## src/rtl/fifo_cdc_pkg.sv

```systemverilog
// Async FIFO CDC constants and Gray/binary helpers; combinational, no backpressure.
// Helpers work on a 32-bit zero-extended word, so callers cast to their pointer width.
package fifo_cdc_pkg;

  localparam int PTR_W       = 4;
  localparam int SYNC_STAGES = 2;
  localparam int FN_W        = 32;

  function automatic logic [FN_W-1:0] bin2gray(input logic [FN_W-1:0] b);
    return b ^ (b >> 1);
  endfunction

  // Zero-extended upper bits contribute nothing to the running XOR.
  function automatic logic [FN_W-1:0] gray2bin(input logic [FN_W-1:0] g);
    logic [FN_W-1:0] b;
    b = '0;
    b[FN_W-1] = g[FN_W-1];
    for (int i = FN_W - 2; i >= 0; i--) begin
      b[i] = b[i+1] ^ g[i];
    end
    return b;
  endfunction

endpackage

```

## src/rtl/cdc_sync_chain.sv

```systemverilog
// Multi-flop synchronizer, STAGES cycles latency, sync active-low clear; no backpressure.
// Stage 0 samples din; dout is the last stage.
module cdc_sync_chain #(
  parameter int WIDTH  = 4,
  parameter int STAGES = 2
) (
  input  logic             clk,
  input  logic             rst,
  input  logic [WIDTH-1:0] din,
  output logic [WIDTH-1:0] dout
);

  (* ASYNC_REG = "TRUE", dont_retime = "true", shreg_extract = "no" *)
  logic [WIDTH-1:0] sync_q [STAGES];
  logic [WIDTH-1:0] sync_d [STAGES];

  always_comb begin
    sync_d[0] = din;
    for (int k = 1; k < STAGES; k++) begin
      sync_d[k] = sync_q[k-1];
    end
  end

  always_ff @(posedge clk) begin
    if (!rst) begin
      sync_q <= '{default: '0};
    end else begin
      sync_q <= sync_d;
    end
  end

  assign dout = sync_q[STAGES-1];

endmodule

```

## src/rtl/gray_ptr_sync.sv

```systemverilog
// Pointer CDC: bin->Gray (0 cycles), SYNC_STAGES-flop sync, Gray->bin (0 cycles after sync).
// No handshake or backpressure; the source must step bin_in by at most one per cycle.
module gray_ptr_sync
  import fifo_cdc_pkg::*;
#(
  parameter int WIDTH       = fifo_cdc_pkg::PTR_W,
  parameter int SYNC_STAGES = fifo_cdc_pkg::SYNC_STAGES
) (
  input  logic             clk,
  input  logic             rst,
  input  logic [WIDTH-1:0] bin_in,
  output logic [WIDTH-1:0] gray_out,
  output logic [WIDTH-1:0] gray_sync,
  output logic [WIDTH-1:0] bin_sync
);

  assign gray_out = WIDTH'(bin2gray(FN_W'(bin_in)));

  cdc_sync_chain #(
    .WIDTH  (WIDTH),
    .STAGES (SYNC_STAGES)
  ) u_sync (
    .clk  (clk),
    .rst  (rst),
    .din  (gray_out),
    .dout (gray_sync)
  );

  assign bin_sync = WIDTH'(gray2bin(FN_W'(gray_sync)));

endmodule

```

## config.mk

```make
export PLATFORM = ihp-sg13g2
export DESIGN_NAME = gray_ptr_sync
export DESIGN_NICKNAME = d
export VERILOG_FILES = /design/src/rtl/fifo_cdc_pkg.sv /design/src/rtl/cdc_sync_chain.sv /design/src/rtl/gray_ptr_sync.sv
export SDC_FILE = /design/constraint.sdc
export NUM_CORES = 1
export LEC_CHECK = 0
export ABC_AREA = 1
export BUFFER_PORTS_ARGS = -buffer_cell sg13g2_buf_2
export CAP_MARGIN = 10
export CORE_AREA = 18 18 81 84
export CTS_BUF_LIST = sg13g2_buf_16
export DETAILED_ROUTE_END_ITERATION = 7
export DIE_AREA = 0 0 99 102
export PLACE_DENSITY = 0.38
export SLEW_MARGIN = 20
export SYNTH_ARGS = -nofsm -noshare
export SYNTH_HDL_FRONTEND = slang
export SYNTH_SLANG_ARGS = --single-unit
```

## constraint.sdc

```tcl
create_clock -name clk -period 0.8 [get_ports clk]
set_input_delay 0.2 -clock clk [delete_from_list [all_inputs] [get_ports clk]]
set_output_delay 0.2 -clock clk [all_outputs]
set_load 0.1 [all_outputs]
```

==> results.sh, run 1 <==
export IMPL_status="finished with violations"
export IMPL_violations="negative setup slack"
export IMPL_hold_slack_ns=0.249
export IMPL_dieWidth_um=99
export IMPL_ir_worst_vdd_mv=7.65
export IMPL_rows=17
export IMPL_drt_wl_total_mm=1.26
export IMPL_clock_latency_ns=0.12
export IMPL_finalHoldViolations=0
export IMPL_maxSlewViolCount=0
export IMPL_multiInputGateArea_um2=216
export IMPL_cts_max_level=1
export IMPL_path_class="flop to primary output"
export IMPL_wl_per_cell_um=14.7
export IMPL_cp_max_fo=3
export IMPL_post_route_min_period_ns=0.946
export IMPL_max_freq_mhz=1060
export IMPL_seqCellArea_um2=396
export IMPL_portBuffers=17
export IMPL_ys_ff_latch=8
export IMPL_setup_violations_final=3
export IMPL_grt_max_degree=9
export IMPL_crit_path_max_incr_delay_ns=0.20
export IMPL_p_leak_nw=175
export IMPL_ant_nets=0
export IMPL_worst_slack_ns=-0.146
export IMPL_fp_dieArea_um2=10100
export IMPL_layout_commonest_cell="buf_1"
export IMPL_ctsLongestPathBuffers=2
export IMPL_cp_end_kind="primary output"
export IMPL_max_cap_viol_count=0
export IMPL_tapCellCount=0
export IMPL_reg2reg_from="u_sync.sync_q[5]"
export IMPL_ys_types=11
export IMPL_holdCritStartpoint="u_sync.sync_q[6]"
export IMPL_avgSynthCellArea_um2=15.2
export IMPL_n_fill_cell=259
export IMPL_areaGrowthSynthToFinish_pct=107
export IMPL_mostFrequentLayoutCells="14 x buf_1, 9 x buf_16, 8 x inv_1, 8 x tiehi"
export IMPL_yosysWarnings=1
export IMPL_hold_class="flop to flop"
export IMPL_viasPerCell=3.65
export IMPL_critPathMostFrequentCell="nand2_2"
export IMPL_fanout_violations=0
export IMPL_nNetsFinal=93
export IMPL_gr_total_overflow=0
export IMPL_cp_slowest_cell="dfrbpq_2"
export IMPL_rsz0062_at_grt="yes"
export IMPL_vias=314
export IMPL_firstDrtPassIters=2
export IMPL_clock_sinks=8
export IMPL_period_share=1.18
export IMPL_n_antenna_cell=0
export IMPL_p_per_area_nw_per_um2=1140
export IMPL_grt_pass1_wl_mm=2.12
export IMPL_drive_above_1_share=0.395
export IMPL_post_place_cells=73
export IMPL_place_congestion=0.498
export IMPL_postSynthCellCount=47
export IMPL_drtIter0Drc=19
export IMPL_synthesis_area_um2=713
export IMPL_numCtsBuffers=3
export IMPL_clock_root_buffer="buf_16"
export IMPL_instances_no_fill=86
export IMPL_max_slew_worst_pin_slew_ns=0.215
export IMPL_clkTransAtPathRegs_ns=0.02
export IMPL_grt_pass1_vias=334
export IMPL_track_usage=0.0220
export IMPL_utilization=0.367
export IMPL_die_h_um=102
export IMPL_start_util=0.178
export IMPL_antenna_found_initial=0
export IMPL_crit_path_start_kind="flop"
export IMPL_crit_path_start="u_sync.dout[2]"
export IMPL_slew_headroom=0.914
export IMPL_post_place_ws_ns=-0.0197
export IMPL_cp_arrival_ns=0.75
export IMPL_path_cells="inv_4 > nand2_2 > nand2_2 > nand2_2 > nand3_1 > nand2_2 > buf_16"
export IMPL_cts_tree="built"
export IMPL_required_ns=0.60
export IMPL_fin_setup_tns_ns=-0.348
export IMPL_finClkSkew_ns=0.0000182
export IMPL_seq_area_frac_synth=0.550
export IMPL_drc=0
export IMPL_core_area_um2=4010
export IMPL_num_io_pins=18
==> path summary, 6_finish.rpt <==
kind               endpoint  slack (ns)  cells after the start
min          u_sync.dout[2]        0.25                      2
max reg2reg  u_sync.dout[1]        0.45                      2
min reg2reg  u_sync.dout[2]        0.25                      2
max             bin_sync[0]       -0.15                      7
==> through the flow <==
| step | total power, mW | area [um2] |
|---|---|---|
| after floorplan | 0.786 | 777 |
| after global placement | 0.965 | 1180 |
| after detailed placement | 0.966 | 1180 |
| after CTS | 1.69 | 1420 |
| after global routing | 1.73 | 1470 |
| final | 1.69 | 1470 |
==> logic make-up (layout without fill, tap and decap cells) <==
logic type             count (synthesis)  after routing  share of synthesized area
AND/OR/NAND/NOR                       19             19                      0.232
XOR/XNOR                               3              3                     0.0611
other                                  1              8                     0.0102
flip-flops                             8              8                      0.550
buffers and inverters                 16             48                      0.148
==> worst max-delay path, delay by kind of cell (launching register included) <==
kind | cells | cell delay [ns]
buffers and inverters | 2 | 0.12
DFF | 1 | 0.20
and+or+nand+nor | 5 | 0.31
==> registers in the layout, summed over array words and instances (netlist names) <==
signal	cells
u_sync.dout	4
u_sync.sync_q	4
==> synth_stat cells <==
library cell	count	area share
buf_1	6	0.061
and2_1	3	0.038
xor2_1	3	0.061
inv_2	1	0.010
nand3_1	4	0.051
tiehi	1	0.010
inv_1	8	0.061
nand2_2	4	0.061
dfrbpq_1	8	0.55
nand2_1	8	0.081
inv_4	1	0.015
==> what timing repair did <==
action                                  4_1_cts  5_1_grt
pin swaps                                     2        4
hold buffers                                  0        0
setup buffers                                 6        5
resized for setup                             6        3
endpoints found under the setup margin       10       10
==> layer usage <==
layer	vias up	GRT usage	routed length [um]
Metal1	206	-	-
Metal2	108	0.0574	654
Metal3	0	0.0331	606
Metal4	0	0	0
Metal5	-	0	0
==> power by group <==
group          internal (mW)  switching (mW)  total [mW]
registers              0.571         0.00680       0.578
logic                  0.194           0.227       0.421
clock network          0.548           0.140       0.688
==> final cells by class <==
type	count	share of cell area
Clock buffer	3	0.0924
Clock inverter	1	0.00369
Inverter	10	0.0431
Multi-Input combinational cell	22	0.147
Sequential cell	8	0.268
Tie cell	8	0.0394
Timing Repair Buffer	34	0.406
Power figures use the tool's default switching activity.
==> inputs of run 2 (changes only) <==
--- a/config.mk
+++ b/config.mk
@@ -13,6 +13,7 @@
 export DETAILED_ROUTE_END_ITERATION = 7
 export DIE_AREA = 0 0 99 102
 export PLACE_DENSITY = 0.38
+export SKIP_CTS_REPAIR_TIMING = 1
 export SLEW_MARGIN = 20
 export SYNTH_ARGS = -nofsm -noshare
 export SYNTH_HDL_FRONTEND = slang
==> run 2 against run 1 <==
The flow still finishes with violations (negative setup slack). Wire length grew 1.1%. Non-clock buffer count shrank 5. Utilization shrank 0.23 points. Critical endpoint unchanged.
==> results.sh, run 2 (same netlist as run 1, synthesis figures left out) <==
export IMPL_clock_sinks=8
export IMPL_cts_tree="built"
export IMPL_nNetsFinal=88
export IMPL_grt_max_degree=9
export IMPL_hold_class="flop to flop"
export IMPL_rsz0062_at_grt="yes"
export IMPL_start_util=0.178
export IMPL_ctsLongestPathBuffers=2
export IMPL_drc=0
export IMPL_place_congestion=0.498
export IMPL_path_cells="inv_2 > nand2_2 > nand2_2 > nand2_2 > nand3_1 > nand2_2 > buf_16"
export IMPL_vias=309
export IMPL_cp_max_fo=3
export IMPL_mostFrequentLayoutCells="11 x buf_16, 10 x buf_1, 8 x inv_1, 8 x tiehi"
export IMPL_crit_path_start_kind="flop"
export IMPL_max_cap_viol_count=0
export IMPL_clock_root_buffer="buf_16"
export IMPL_max_slew_worst_pin_slew_ns=0.215
export IMPL_maxSlewViolCount=0
export IMPL_viasPerCell=3.81
export IMPL_ant_nets=0
export IMPL_areaGrowthSynthToFinish_pct=105
export IMPL_status="finished with violations"
export IMPL_fin_area_um2=1460
export IMPL_drive_above_1_share=0.407
export IMPL_antenna_found_initial=0
export IMPL_p_per_area_nw_per_um2=1150
export IMPL_metal4_wirelength_um=0
export IMPL_ir_worst_vdd_mv=7.64
export IMPL_routed_top_layer="Metal3"
export IMPL_metal2_length_um=637
export IMPL_finClkSkew_ns=0.0000182
export IMPL_cp_end_kind="primary output"
export IMPL_post_place_cells=73
export IMPL_n_antenna_cell=0
export IMPL_path_class="flop to primary output"
export IMPL_clkTransAtPathRegs_ns=0.02
export IMPL_tapCellCount=0
export IMPL_violations="negative setup slack"
export IMPL_instances_no_fill=81
export IMPL_finalHoldViolations=0
export IMPL_cp_slowest_cell="dfrbpq_2"
export IMPL_worst_slack_ns=-0.142
export IMPL_post_route_min_period_ns=0.942
export IMPL_crit_path_max_incr_delay_ns=0.19
export IMPL_grt_pass1_vias=317
export IMPL_max_freq_mhz=1060
export IMPL_p_leak_nw=176
export IMPL_clock_latency_ns=0.12
export IMPL_fanout_violations=0
export IMPL_core_area_um2=4010
export IMPL_dpl_instance_area_um2=1180
export IMPL_hold_slack_ns=0.249
export IMPL_num_io_pins=18
export IMPL_slew_headroom=0.914
export IMPL_portBuffers=17
export IMPL_cp_arrival_ns=0.74
export IMPL_route_metal3_wl_um=637
export IMPL_setup_violations_final=3
export IMPL_cts_max_level=1
export IMPL_period_share=1.18
export IMPL_drt_wl_total_mm=1.27
export IMPL_dieWidth_um=99
export IMPL_track_usage=0.0209
export IMPL_critPathMostFrequentCell="nand2_2"
export IMPL_grt_pass1_wl_mm=1.98
export IMPL_required_ns=0.60
export IMPL_drtIter0Drc=11
export IMPL_firstDrtPassIters=2
export IMPL_gr_total_overflow=0
export IMPL_layout_commonest_cell="buf_16"
export IMPL_die_h_um=102
export IMPL_wl_per_cell_um=15.7
export IMPL_rows=17
export IMPL_numCtsBuffers=3
export IMPL_fp_dieArea_um2=10100
run 2: changes by cell type in the layout (fill, tap and decap cells not counted):
| cell | change |
|---|---|
| buf_16 | +2 |
| buf_8 | -3 |
| buf_1 | -4 |
run 2: per-layer routing:
metal / global-route usage / vias to the layer above
Metal4: 0 / 0
Metal3: 0.0334 / 0
Metal5: 0 / -
Metal1: - / 195
Metal2: 0.0517 / 114
run 2: critical path: cells and delay by family, from the launching register on:
kind,cells,cell delay (ns)
flops,1,0.19
simple gates,5,0.30
buf+inv,2,0.12
run 2: layout make-up:
class	count	area, um2
repair buffers	29	590
flip-flops and latches	8	396
fillers	260	2550
tie cells	8	58.1
multi-input cells	22	216
inverters	10	63.5
clock buffers	3	136
clock inverters	1	5.44
run 2: final timing paths:
kind,slack [ns],from,cells after the start,end
setup reg to reg,0.45,u_sync.sync_q[5],2,u_sync.dout[1]
hold reg to reg,0.25,u_sync.sync_q[6],2,u_sync.dout[2]
setup / recovery,-0.14,u_sync.dout[3],7,bin_sync[0]
hold / removal,0.25,u_sync.sync_q[6],2,u_sync.dout[2]
run 2: through the flow:
step / worst slack, ns / total power, mW / setup TNS, ns / util
after detailed placement: -0.0197 / 0.966 / -0.0689 / 0.294
after floorplan: -0.388 / 0.786 / -2.02 / -
after global routing: -0.200 / 1.73 / -0.522 / 0.365
after CTS: -0.154 / 1.66 / -0.473 / 0.329
after global placement: -0.0161 / 0.965 / -0.0534 / 0.294
final: -0.142 / 1.68 / -0.343 / 0.365
run 2: report_power, final:
group / total [mW] / switching, mW / internal, mW
clock network: 0.688 / 0.140 / 0.548
registers: 0.578 / 0.00679 / 0.571
logic: 0.415 / 0.224 / 0.191
==> inputs of run 3 (changes only) <==
--- a/config.mk
+++ b/config.mk
@@ -5,14 +5,14 @@
 export SDC_FILE = /design/constraint.sdc
 export NUM_CORES = 1
 export LEC_CHECK = 0
-export ABC_AREA = 1
+export ABC_AREA = 0
 export BUFFER_PORTS_ARGS = -buffer_cell sg13g2_buf_2
 export CAP_MARGIN = 10
 export CORE_AREA = 18 18 81 84
 export CTS_BUF_LIST = sg13g2_buf_16
 export DETAILED_ROUTE_END_ITERATION = 7
 export DIE_AREA = 0 0 99 102
-export PLACE_DENSITY = 0.38
+export PLACE_DENSITY = 0.35
 export SKIP_CTS_REPAIR_TIMING = 1
 export SLEW_MARGIN = 20
 export SYNTH_ARGS = -nofsm -noshare
==> run 3 against run 2 <==
The flow still finishes with violations (negative setup slack). Wire length decreased by 17%. Critical endpoint is now bin_sync[1]. Synthesized cell count fell by 36%. Total power barely moved. Worst hold slack better by 0.0071 ns. Clock skew about the same. First-iteration DRC count is 73% lower. Final cell count shrank 20%. Setup slack got worse by 0.12 ns. Clock power shrank 2%. Via count shrank 25%. Critical path depth fell by 4.
==> results.sh, run 3 <==
export IMPL_status="finished with violations"
export IMPL_violations="negative setup slack"
export IMPL_gr_total_overflow=0
export IMPL_drc=0
export IMPL_rows=17
export IMPL_mostFrequentLayoutCells="10 x buf_1, 9 x buf_16, 9 x buf_2, 8 x and2_1, 8 x tiehi"
export IMPL_rrSetupSlack_ns=0.44
export IMPL_ctsLongestPathBuffers=2
export IMPL_cts_tree="built"
export IMPL_max_cap_viol_count=0
export IMPL_yosysWarnings=1
export IMPL_p_per_area_nw_per_um2=1290
export IMPL_cp_max_fo=3
export IMPL_wl_per_cell_um=16.2
export IMPL_layout_commonest_cell="buf_1"
export IMPL_required_ns=0.60
export IMPL_nNetsFinal=73
export IMPL_hold_path_end="u_sync.dout[1]"
export IMPL_drt_wl_total_mm=1.06
export IMPL_portBuffers=17
export IMPL_grt_max_degree=9
export IMPL_post_route_min_period_ns=1.06
export IMPL_start_util=0.154
export IMPL_rsz0062_at_grt="yes"
export IMPL_vias=232
export IMPL_max_freq_mhz=946
export IMPL_r2r_cells=1
export IMPL_areaGrowthSynthToFinish_pct=111
export IMPL_crit_path_start_kind="flop"
export IMPL_synthesis_area_um2=617
export IMPL_seqCellArea_um2=394
export IMPL_timing_rr_end="u_sync.dout[3]"
export IMPL_p_leak_nw=185
export IMPL_reg2reg_from="u_sync.sync_q[7]"
export IMPL_ys_ff_latch=8
export IMPL_fanout_violations=0
export IMPL_die_h_um=102
export IMPL_synth_area_top_cells="dfrbpq_1 64%, and2_1 12%, xor2_1 12%"
export IMPL_cts_max_level=1
export IMPL_worst_slack_ns=-0.258
export IMPL_finalHoldViolations=0
export IMPL_synth_flop_cell="dfrbpq_1"
export IMPL_clock_sinks=8
export IMPL_clock_latency_ns=0.12
export IMPL_ir_worst_vdd_mv=4.21
export IMPL_maxSlewViolCount=0
export IMPL_period_share=1.32
export IMPL_hold_class="flop to flop"
export IMPL_holdCritStartpoint="u_sync.sync_q[5]"
export IMPL_cp_arrival_ns=0.86
export IMPL_grt_pass1_wl_mm=1.57
export IMPL_ys_types=6
export IMPL_setup_violations_final=3
export IMPL_n_antenna_cell=0
export IMPL_max_slew_worst_pin_slew_ns=0.198
export IMPL_synth_top_cell_by_area="dfrbpq_1"
export IMPL_drive_above_1_share=0.385
export IMPL_finClkSkew_ns=0.0000131
export IMPL_antenna_found_initial=0
export IMPL_ant_nets=0
export IMPL_cp_end_kind="primary output"
export IMPL_core_area_um2=4010
export IMPL_clock_root_buffer="buf_16"
export IMPL_n_fill_cell=261
export IMPL_synth_common_cells="8 x and2_1, 8 x dfrbpq_1, 6 x buf_1, 5 x xor2_1, 2 x xnor2_1"
export IMPL_avgSynthCellArea_um2=20.6
export IMPL_clkTransAtPathRegs_ns=0.02
export IMPL_firstDrtPassIters=2
export IMPL_utilization=0.325
export IMPL_multiInputGateArea_um2=174
export IMPL_fp_dieArea_um2=10100
export IMPL_hold_depth=1
export IMPL_seq_area_frac_synth=0.635
export IMPL_drtIter0Drc=3
export IMPL_postSynthCellCount=30
export IMPL_slew_headroom=0.921
export IMPL_path_class="flop to primary output"
export IMPL_num_io_pins=18
export IMPL_grt_pass1_vias=247
export IMPL_place_congestion=0.490
export IMPL_fin_setup_tns_ns=-0.658
export IMPL_track_usage=0.0161
export IMPL_dieWidth_um=99
export IMPL_viasPerCell=3.57
export IMPL_tapCellCount=0
export IMPL_numCtsBuffers=3
export IMPL_synth_top_area_share=0.635
==> run 3: cell count changes in the layout (fill, tap and decap cells not counted), moves of 3 or more <==
cell / change
nand3_1: -4
and2_1: +5
buf_2: +3
nand2_2: -6
inv_1: -8
nand2_1: -6
==> run 3: area by class of cell <==
cell class,count,area share
multi-input cells,15,0.134
tie cells,8,0.0446
clock buffers,3,0.104
repair buffers,31,0.415
flip-flops and latches,8,0.302
==> run 3: power by group <==
group	total [mW]	switching (mW)	internal, mW
clock	0.673	0.129	0.544
sequential	0.575	0.00484	0.570
combinational	0.432	0.234	0.197
total	1.68	0.368	1.31
==> run 3: logic make-up (layout without fill, tap and decap cells) <==
kind of cell           Yosys count  count (layout)  share of synthesized area
XOR/XNOR                         7               7                      0.165
buffers and inverters            6              34                     0.0706
flip-flops                       8               8                      0.635
other                            1               8                     0.0118
AND/OR/NAND/NOR                  8               8                      0.118
==> run 3: worst max-delay path, stage by stage, from the launching register on <==
cell and delay [ns]:
dfrbpq_1 0.18, xor2_1 0.18, xor2_1 0.24, buf_16 0.14
==> run 3: stage by stage <==
| stage | hold slack, ns | instance area [um2] | std cells | worst slack (ns) | total power [mW] |
|---|---|---|---|---|---|
| 6_report | 0.256 | 1300 | 65 | -0.258 | 1.68 |
| 5_1_grt | 0.268 | 1300 | 65 | -0.339 | 1.73 |
| 4_1_cts | 0.257 | 1210 | 60 | -0.256 | 1.67 |
| 3_5_place_dp | 0.252 | 1080 | 57 | -0.125 | 0.987 |
| 3_3_place_gp | 0.251 | 1080 | 57 | -0.113 | 0.987 |
| 2_1_floorplan | 0.249 | 668 | 37 | -1.26 | 0.789 |
==> run 3: metal layers <==
layer	track usage	wire length, um	vias up
Metal5	0	0	-
Metal4	0	0	0
Metal3	0.0301	546	0
Metal2	0.0343	509	77
Metal1	-	-	155
==> run 3: how the worst max path moves through the flow <==
stage	cells past startpoint	to	start	slack (ns)
after detailed placement	3	bin_sync[1]	u_sync.dout[3]	-0.13
final	3	bin_sync[1]	u_sync.dout[2]	-0.26
after CTS	3	bin_sync[1]	u_sync.dout[3]	-0.26
after global routing	3	bin_sync[1]	u_sync.dout[2]	-0.34
after floorplan	2	bin_sync[0]	u_sync.dout[3]	-1.26
after global placement	3	bin_sync[0]	u_sync.dout[3]	-0.11
